### src/rtl/jesd204b_tx_ctrl_if.sv
// ---------------------------------------------------------------------------
// jesd204b_tx_ctrl_if
// Frame-wide bus between the transport layer, the JESD204B link controller
// and the lane serialisers.
//   tpl_data   : transport-layer frame, lane i in [i*8*OCTETS +: 8*OCTETS],
//                octet 0 in the most significant byte of each lane
//   tpl_ready  : controller is consuming tpl_data this cycle
//   tx_data    : lane octets towards the PHY, same packing as tpl_data
//   tx_charisk : control-character flags, lane i in [i*OCTETS +: OCTETS],
//                octet 0 at the MSB of each lane
// Modports: master = link controller, slave = transport layer / PHY side.
// ---------------------------------------------------------------------------
interface jesd204b_tx_ctrl_if #(
    parameter int LANES  = 4,
    parameter int OCTETS = 4
);
    logic [LANES*8*OCTETS-1:0] tpl_data;
    logic                      tpl_ready;
    logic [LANES*8*OCTETS-1:0] tx_data;
    logic [LANES*OCTETS-1:0]   tx_charisk;

    modport master (
        input  tpl_data,
        output tpl_ready,
        output tx_data,
        output tx_charisk
    );

    modport slave (
        output tpl_data,
        input  tpl_ready,
        input  tx_data,
        input  tx_charisk
    );
endinterface

### src/rtl/jesd204b_tx_ctrl.sv
// ---------------------------------------------------------------------------
// jesd204b_tx_ctrl
// JESD204B transmit link-layer controller. Sequences the link through code
// group synchronisation (CGS), the initial lane alignment sequence (ILAS)
// and user data, driven by the receiver's SYNC~ request. One frame is
// produced per clock cycle.
// Ports:
//   clk        : frame clock
//   rst_n      : asynchronous active-low reset
//   sync_n     : SYNC~ from the receiver (asynchronous, low = resync)
//   bus        : tpl_data in, tpl_ready / tx_data / tx_charisk out
//   link_state : 0 = CGS, 1 = ILAS, 2 = DATA (direct view of state register)
//   lmfc       : one-cycle pulse marking frame 0 of each multiframe
// ---------------------------------------------------------------------------
module jesd204b_tx_ctrl #(
    parameter int LANES   = 4,
    parameter int OCTETS  = 4,
    parameter int FRAMES  = 32,
    parameter int ILAS_MF = 4
) (
    input  logic                    clk,
    input  logic                    rst_n,
    input  logic                    sync_n,
    jesd204b_tx_ctrl_if.master      bus,
    output logic [1:0]              link_state,
    output logic                    lmfc
);

    localparam int DW     = LANES * 8 * OCTETS;
    localparam int KW     = LANES * OCTETS;
    localparam int FCNT_W = (FRAMES > 1) ? $clog2(FRAMES) : 1;
    localparam int MCNT_W = 4;

    localparam logic [FCNT_W-1:0] FLAST = FCNT_W'(FRAMES - 1);
    localparam logic [MCNT_W-1:0] MLAST = MCNT_W'(ILAS_MF - 1);

    localparam logic [7:0] K28_0 = 8'h1C;  // /R/ multiframe start
    localparam logic [7:0] K28_3 = 8'h7C;  // /A/ multiframe end
    localparam logic [7:0] K28_4 = 8'h9C;  // /Q/ config marker
    localparam logic [7:0] K28_5 = 8'hBC;  // /K/ code group sync

    typedef enum logic [1:0] {
        ST_CGS  = 2'd0,
        ST_ILAS = 2'd1,
        ST_DATA = 2'd2
    } state_t;

    state_t              state_q, state_d;
    logic                sync_meta_q, sync_meta_d;
    logic                sync_s_q, sync_s_d;
    logic                low_q, low_d;
    logic [FCNT_W-1:0]   fcnt_q, fcnt_d;
    logic [MCNT_W-1:0]   mcnt_q, mcnt_d;
    logic                lmfc_q, lmfc_d;
    logic [DW-1:0]       tx_data_q, tx_data_d;
    logic [KW-1:0]       tx_charisk_q, tx_charisk_d;
    logic                tpl_ready_q, tpl_ready_d;

    logic                resync;
    logic [8*OCTETS-1:0] ilas_lane;
    logic [OCTETS-1:0]   ilas_lane_k;
    logic [7:0]          oct;
    logic                oct_k;

    // -----------------------------------------------------------------------
    // State register and counters
    // -----------------------------------------------------------------------
    always_ff @(posedge clk or negedge rst_n) begin
        if (!rst_n) begin
            state_q      <= ST_CGS;
            sync_meta_q  <= 1'b0;
            sync_s_q     <= 1'b0;
            low_q        <= 1'b0;
            fcnt_q       <= '0;
            mcnt_q       <= '0;
            lmfc_q       <= 1'b0;
            tx_data_q    <= '0;
            tx_charisk_q <= '0;
            tpl_ready_q  <= 1'b0;
        end else begin
            state_q      <= state_d;
            sync_meta_q  <= sync_meta_d;
            sync_s_q     <= sync_s_d;
            low_q        <= low_d;
            fcnt_q       <= fcnt_d;
            mcnt_q       <= mcnt_d;
            lmfc_q       <= lmfc_d;
            tx_data_q    <= tx_data_d;
            tx_charisk_q <= tx_charisk_d;
            tpl_ready_q  <= tpl_ready_d;
        end
    end

    // -----------------------------------------------------------------------
    // Next state, counters, synchroniser
    // -----------------------------------------------------------------------
    always_comb begin
        state_d     = state_q;
        mcnt_d      = mcnt_q;
        low_d       = 1'b0;
        sync_meta_d = sync_n;
        sync_s_d    = sync_meta_q;
        fcnt_d      = (fcnt_q == FLAST) ? '0 : fcnt_q + FCNT_W'(1);
        lmfc_d      = (fcnt_q == '0);

        // Two consecutive synchronised lows drop the link; low_q remembers
        // the previous cycle so a single-cycle glitch is ignored.
        resync = (state_q != ST_CGS) && !sync_s_q && low_q;

        case (state_q)
            ST_CGS: begin
                mcnt_d = '0;
                if (sync_s_q && (fcnt_q == FLAST)) begin
                    state_d = ST_ILAS;
                end
            end
            ST_ILAS: begin
                low_d = !sync_s_q;
                if (fcnt_q == FLAST) begin
                    if (mcnt_q == MLAST) begin
                        state_d = ST_DATA;
                        mcnt_d  = '0;
                    end else begin
                        mcnt_d = mcnt_q + MCNT_W'(1);
                    end
                end
            end
            ST_DATA: begin
                low_d = !sync_s_q;
            end
            default: begin
                state_d = ST_CGS;
                mcnt_d  = '0;
            end
        endcase

        // Resync wins over the ILAS->DATA step in the same cycle.
        if (resync) begin
            state_d = ST_CGS;
            mcnt_d  = '0;
            low_d   = 1'b0;
        end
    end

    // -----------------------------------------------------------------------
    // Lane content, registered from the current state and frame position
    // -----------------------------------------------------------------------
    always_comb begin
        ilas_lane   = '0;
        ilas_lane_k = '0;
        oct         = 8'h00;
        oct_k       = 1'b0;

        // Every lane carries the same ILAS frame, so build one lane word.
        for (int o = 0; o < OCTETS; o++) begin
            oct   = 8'(int'(fcnt_q) * OCTETS + o);
            oct_k = 1'b0;
            if ((fcnt_q == '0) && (o == 0)) begin
                oct   = K28_0;
                oct_k = 1'b1;
            end else if ((fcnt_q == FLAST) && (o == OCTETS - 1)) begin
                oct   = K28_3;
                oct_k = 1'b1;
            end else if ((mcnt_q == MCNT_W'(1)) && (fcnt_q == '0) && (o == 1)) begin
                oct   = K28_4;
                oct_k = 1'b1;
            end
            ilas_lane[(OCTETS-1-o)*8 +: 8] = oct;
            ilas_lane_k[OCTETS-1-o]        = oct_k;
        end

        tx_data_d    = {KW{K28_5}};
        tx_charisk_d = '1;
        tpl_ready_d  = 1'b0;

        case (state_q)
            ST_ILAS: begin
                tx_data_d    = {LANES{ilas_lane}};
                tx_charisk_d = {LANES{ilas_lane_k}};
            end
            ST_DATA: begin
                tx_data_d    = bus.tpl_data;
                tx_charisk_d = '0;
                tpl_ready_d  = 1'b1;
            end
            default: begin
                tx_data_d    = {KW{K28_5}};
                tx_charisk_d = '1;
            end
        endcase
    end

    assign bus.tx_data    = tx_data_q;
    assign bus.tx_charisk = tx_charisk_q;
    assign bus.tpl_ready  = tpl_ready_q;
    assign link_state     = state_q;
    assign lmfc           = lmfc_q;

endmodule

### src/flat_wrapper.sv
// flat-port wrapper written by rule: the top's interface ports become plain ports
module jesd204b_tx_ctrl_flat 
#(
    parameter int LANES   = 4,
    parameter int OCTETS  = 4,
    parameter int FRAMES  = 32,
    parameter int ILAS_MF = 4
)
  (clk, rst_n, sync_n, link_state, lmfc, bus_tpl_data, bus_tpl_ready, bus_tx_data, bus_tx_charisk);
  jesd204b_tx_ctrl_if #(.LANES(LANES), .OCTETS(OCTETS)) bus_i ();
  input  logic clk;
  input  logic rst_n;
  input  logic sync_n;
  output logic [1:0] link_state;
  output logic lmfc;
  input wire logic [$bits(bus_i.tpl_data)-1:0] bus_tpl_data;
  output wire logic [$bits(bus_i.tpl_ready)-1:0] bus_tpl_ready;
  output wire logic [$bits(bus_i.tx_data)-1:0] bus_tx_data;
  output wire logic [$bits(bus_i.tx_charisk)-1:0] bus_tx_charisk;
  assign bus_i.tpl_data = bus_tpl_data;
  assign bus_tpl_ready = bus_i.tpl_ready;
  assign bus_tx_data = bus_i.tx_data;
  assign bus_tx_charisk = bus_i.tx_charisk;
  jesd204b_tx_ctrl #(.LANES(LANES), .OCTETS(OCTETS), .FRAMES(FRAMES), .ILAS_MF(ILAS_MF)) u_core (.clk(clk), .rst_n(rst_n), .sync_n(sync_n), .bus(bus_i), .link_state(link_state), .lmfc(lmfc));
endmodule
### config.mk
export PLATFORM = asap7
export DESIGN_NAME = jesd204b_tx_ctrl_flat
export DESIGN_NICKNAME = d
export VERILOG_FILES = /design/src/rtl/jesd204b_tx_ctrl_if.sv /design/src/rtl/jesd204b_tx_ctrl.sv /design/src/flat_wrapper.sv
export SDC_FILE = /design/constraint.sdc
export NUM_CORES = 1
export LEC_CHECK = 0
export ABC_CLOCK_PERIOD_IN_PS = 402
export BUFFER_PORTS_ARGS = -buffer_cell BUFx2_ASAP7_75t_R
export CORE_ASPECT_RATIO = 1.25
export CORE_MARGIN = 1
export CORE_UTILIZATION = 53
export CORNER = BC
export CTS_CLUSTER_DIAMETER = 50
export CTS_CLUSTER_SIZE = 12
export DETAILED_ROUTE_END_ITERATION = 8
export MAX_ROUTING_LAYER = M5
export PLACE_DENSITY = 0.95
export REMOVE_ABC_BUFFERS = 1
export SYNTH_ARGS = -nofsm -noshare
export SYNTH_HDL_FRONTEND = slang
export SYNTH_SLANG_ARGS = --single-unit
### constraint.sdc
# times in ps, capacitances in fF
create_clock -name clk -period 402 [get_ports clk]
set_input_delay 20.1 -clock clk [delete_from_list [all_inputs] [get_ports clk]]
set_output_delay 20.1 -clock clk [all_outputs]
set_load 0.5 [all_outputs]
======== Yosys cells after proc, flatten, opt, wreduce, memory -nomap -nowiden ========
Index checks and enable logic that the tools add are counted.
word-level totals
  register bits after elaboration ......... 160
cells by class
  $add $sub $neg .......................... 5
  equal/unequal tests ..................... 9
  mux-type cells .......................... 21
  reductions and logical operators ........ 11
operator list
  cell                 number
  $pmux 128 s2         1
  $pmux 16 s2          1
  $add 7x2->8 const B  2
  $mux 8               2
  $mux 4               3
  $ne 3x1->1 const B   3
  $add 7x1->8 const B  1
  $mux 2               4
  $pmux 4 s2           1
  $mux 7               1
  $mux 1               6
  $pmux 2 s3           1
  $add 5x1->5 const B  1
  $eq 5x5->1 const B   1
  $logic_not 5->1      1
  $mux 5               1
  $add 4x1->4 const B  1
  $eq 4x1->1 const B   1
  $eq 4x2->1 const B   1
  $logic_and 1x1->1    4
  $reduce_and 4->1     1
  $eq 2x1->1 const B   1
  $eq 2x2->1 const B   1
  $logic_not 2->1      1
  5 further kinds      5

======== Longest topological paths before layout ========
  word-level depth ........................ 5
  mapped depth ............................ 7
  mapped depth without buffers ............ 5

======== Worst setup path before layout ========
No wires, ideal clock.
  kind .................................... reg2reg
  from .................................... register u_core.fcnt_q[3]
  to ...................................... register u_core.state_q[1] (netlist: u_core.link_state[1])
  setup time .............................. 14.7 ps
  data arrival time ....................... 159.0 ps
  required time ........................... 387.3 ps
  setup slack ............................. 228.2 ps
  cell stages (with the launch flop) ...... 6
  path buffers ............................ 1
  clock period less this slack ............ 173.8 ps
  cell sequence ........................... DFFASRHQNx1 -> OR5x1 -> AND3x2 -> BUFx3 -> OAI21x1 -> AO21x1
on the way
  cells in the longest elaborated chain, start to end .. 4
  elaborated cells on any way between the ends .. 5
RTL lines
  element                              line                                              source
  from (decl)                          jesd204b_tx_ctrl.sv:52                            logic [FCNT_W-1:0] fcnt_q, fcnt_d;
  from (signal assigned)               jesd204b_tx_ctrl.sv:85                            fcnt_q <= fcnt_d;
  $eq 5x5->1 *                         jesd204b_tx_ctrl.sv:113, jesd204b_tx_ctrl.sv:119
  $logic_and 1x1->1                    jesd204b_tx_ctrl.sv:113                           if (sync_s_q && (fcnt_q == FLAST)) begin
  $ne 3x1->1 (no source line)          n/a
  $reduce_and 4->1 (no source line) *  n/a
  to (signal assigned)                 jesd204b_tx_ctrl.sv:81                            state_q <= state_d;
  to (decl)                            jesd204b_tx_ctrl.sv:48                            state_t state_q, state_d;
Every way passes the cells marked *; elsewhere a longest branch is shown, timed or not.
A chain may end at the register's enable or synchronous reset.

======== Worst setup path in the final report ========
  from .................................... register u_core.state_q[1] (netlist: u_core.link_state[1])
  to ...................................... register u_core.tx_data_q[109] (netlist: u_core.bus.tx_data[109])
on the way
  cells in the longest elaborated chain, start to end .. 2
  elaborated cells on any way between the ends .. 3
RTL lines
  element                                   line                     source
  $eq 2x2->1 or $eq 2x1->1 (tied branches)  jesd204b_tx_ctrl.sv:176  case (state_q)
  $pmux 128 s2 *                            jesd204b_tx_ctrl.sv:176
  named net u_core.tx_data_d[109]           jesd204b_tx_ctrl.sv:55   logic [DW-1:0] tx_data_q, tx_data_d;
  to (signal assigned)                      jesd204b_tx_ctrl.sv:88   tx_data_q <= tx_data_d;
  to (decl)                                 jesd204b_tx_ctrl.sv:55
The timed path passes the listed nets; every way through them passes the cells marked *.

==> qor.yml <==
floorplan.die_area_sq_um: 213
cp_common_cell: "INVx2"
path_clk_slew_ps: 14
insertion_delay_ps: 62
max-cap-violations: 0
synth_area_per_cell_sq_um: 0.161
cts_setup_buffers: 0
critPathLaunchType: "flop"
status: "finished clean"
die_h_um: 16.1
grt_overflow: 0
post-route-util_pct: 94.8
synth_area_leader_cell: "DFFASRHQNx1"
clock-sinks: 148
clockRootBuffer: "BUFx4"
worstSetupPathDepth: 7
synth-warning-count: 1
r2r_cells: 7
cts_tree: "built"
drc: 0
routed_wl_mm: 3.56
worst_pin_slew_ps: 146
min-delay-start: "bus_tpl_data[88]"
dp.cells: 1016
holdPathEnd: "u_core.bus.tx_data[88]"
critPathMaxFanout: 49
antennaDiodeCount: 0
end_kind: "flop"
r2r-end: "u_core.bus.tx_data[109]"
final_nets: 1464
synthToLayoutAreaGrowth_pct: 74.1
r2r_setup_slack_ps: 37
ir_drop_uv: 8500
ant_nets: 0
via_count: 9194
post_drt_wl_per_cell_um: 2.46
whs_path_depth: 5
syn-instance-count: 519
drv_slew: 0
ctsHtreeMaxLevel: 4
setup-violations-final: 0
vias_per_cell: 6.36
grt_start_max_net_pins: 63
max_freq_mhz: 2740
critPathKind: "reg2reg"
worstPathRequired_ps: 449
cts_resized: 0
grt_first_pass_wirelength_mm: 3.99
drt-pass1-iter-count: 4
path_cells: "INVx2 > NAND2x1 > BUFx3 > INVx2 > AOI21x1 > AO21x1 > BUFx2"
cts_buffers: 17
reg2reg_from: "u_core.link_state[1]"
min_period_ps: 365
grt_pass1_vias: 7440
io_pins: 279
hp-class: "in2reg"
drt_iter0_markers: 187
port_buffers: 278
max-clock-path-buffers: 2
fin_cells: 1446
mostFrequentLayoutCells: "BUFx2, DFFASRHQNx1, TIEHIx1"
synth_cell_types: 28
initial_core_util_pct: 54.4
crit_arrival_ps: 412
cp_slowest_stage_delay_ps: 75
final-hold-violation-count: 0
drive_gt1_share_pct: 58.0
slowest_stage: "AOI21x1"
finalInstanceArea_sq_um: 146
synth.top_cell.area_share_pct: 67.0
netlist_area_sq_um: 83.8
placed_cell_area_sq_um: 111
relSlewSlack_pct: 54.5
rsz0062_at_grt: "false"
min_period_over_period_pct: 90.8
gp_congestion: 0.600
critPathBufInv: 4
grt_usage_pct: 20.0
core_area_sq_um: 154
p_per_area_nw_per_um2: 10000
cp_top_family: "buffers and inverters"
setup_tns_ps: 0
p_leak_nw: 78.2
skew_ps: 3.56
rows: 51
die_w_um: 13.2
synth_area_leaders: "DFFASRHQNx1, AO21x1, INVx1"
dp_hpwl_mm: 1.59
seq_area_frac_synth_pct: 67.0
final_common_cell: "BUFx2"
ys_ff_latch: 148
kinds of logic after synthesis:
family                 count (synthesis)  share of synthesized area (%)
AO/OA/AOI/OAI                        135                           15.3
XOR/XNOR                               4                          0.766
buffers and inverters                181                           11.0
flip-flops                           148                           67.0
other                                  1                         0.0522
AND/OR/NAND/NOR                       50                           5.94
how the worst max path moves through the flow:
stage | from | end | slack, ps
floorplan | u_core.link_state[0] | u_core.bus.tx_data[101] | 7
global placement | u_core.link_state[1] | u_core.bus.tx_data[37] | 83
detailed placement | u_core.link_state[1] | u_core.bus.tx_data[101] | 79
CTS | u_core.link_state[1] | u_core.bus.tx_data[69] | 64
global route | u_core.link_state[1] | u_core.bus.tx_data[13] | 32
finish | u_core.link_state[1] | u_core.bus.tx_data[109] | 37
sequential cells by signal (all words and copies together) (netlist names):
name / count
u_core.low_q: 1
u_core.sync_meta_q: 1
u_core.mcnt_q: 4
u_core.link_state: 2
u_core.sync_s_q: 1
u_core.fcnt_q: 5
u_core.bus.tx_data: 128
u_core.lmfc: 1
u_core.bus.tx_charisk: 4
u_core.bus.tpl_ready: 1
power by group:
part	internal [W]	switching [W]
Combinational	0.000196	0.000148
Sequential	0.000507	0.0000221
Clock	0.000357	0.000229
area by class of cell:
cell class / count / area (sq um)
tie: 148 / 6.47
fill: 356 / 8.06
inverter: 146 / 6.43
clock inverter: 5 / 0.408
sequential: 148 / 56.1
clock buffer: 25 / 5.06
tap: 102 / 2.97
multi-input combinational: 189 / 18.4
timing repair buffer: 683 / 50.0
worst register-to-register path: cells and delay by family, from the launching register on:
family,cells,stage delay [ps]
compound gates,2,107
flops,1,65
buf+inv,4,160
simple gates,1,19
through the flow:
stage          setup WS (ps)  power [W]  hold WS, ps
5_1_grt                 31.6    0.00148         2.80
3_3_place_gp            83.4   0.000746         21.2
6_report                36.9    0.00146         3.62
3_5_place_dp            78.8   0.000751         21.2
4_1_cts                 63.6    0.00137        -29.0
2_1_floorplan           7.26   0.000630         3.20
what timing repair did:
item                                    CTS  global route
endpoints found under the setup margin    0             0
endpoints found under the hold margin   189           101
hold buffers                            212           188
cells in the mapped netlist:
cell / n
AO21x1: 85
NAND2x1: 3
AND4x1: 2
NOR2x1: 4
DFFASRHQNx1: 148
OR5x1: 1
AND3x2: 1
AO32x1: 1
AOI21x1: 2
BUFx2: 20
INVx1: 143
TIEHIx1: 1
OR2x2: 2
OA211x2: 5
INVx2: 3
XOR2x2: 3
AND5x2: 2
NAND2x2: 1
OA21x2: 23
XNOR2x2: 1
BUFx3: 15
AND2x2: 8
AND3x1: 18
OA31x2: 1
AO21x2: 16
OAI21x1: 2
AND5x1: 2
OR3x1: 6
metal layers:
metal	wire (um)	track usage (%)	part of all wire, %
M2	794	25.0	22
M3	1970	34.9	55
M4	429	4.93	12
M5	363	10.1	10
M6	0	-	0
M7	0	-	0
No activity file was read; power rests on OpenSTA's default activity.
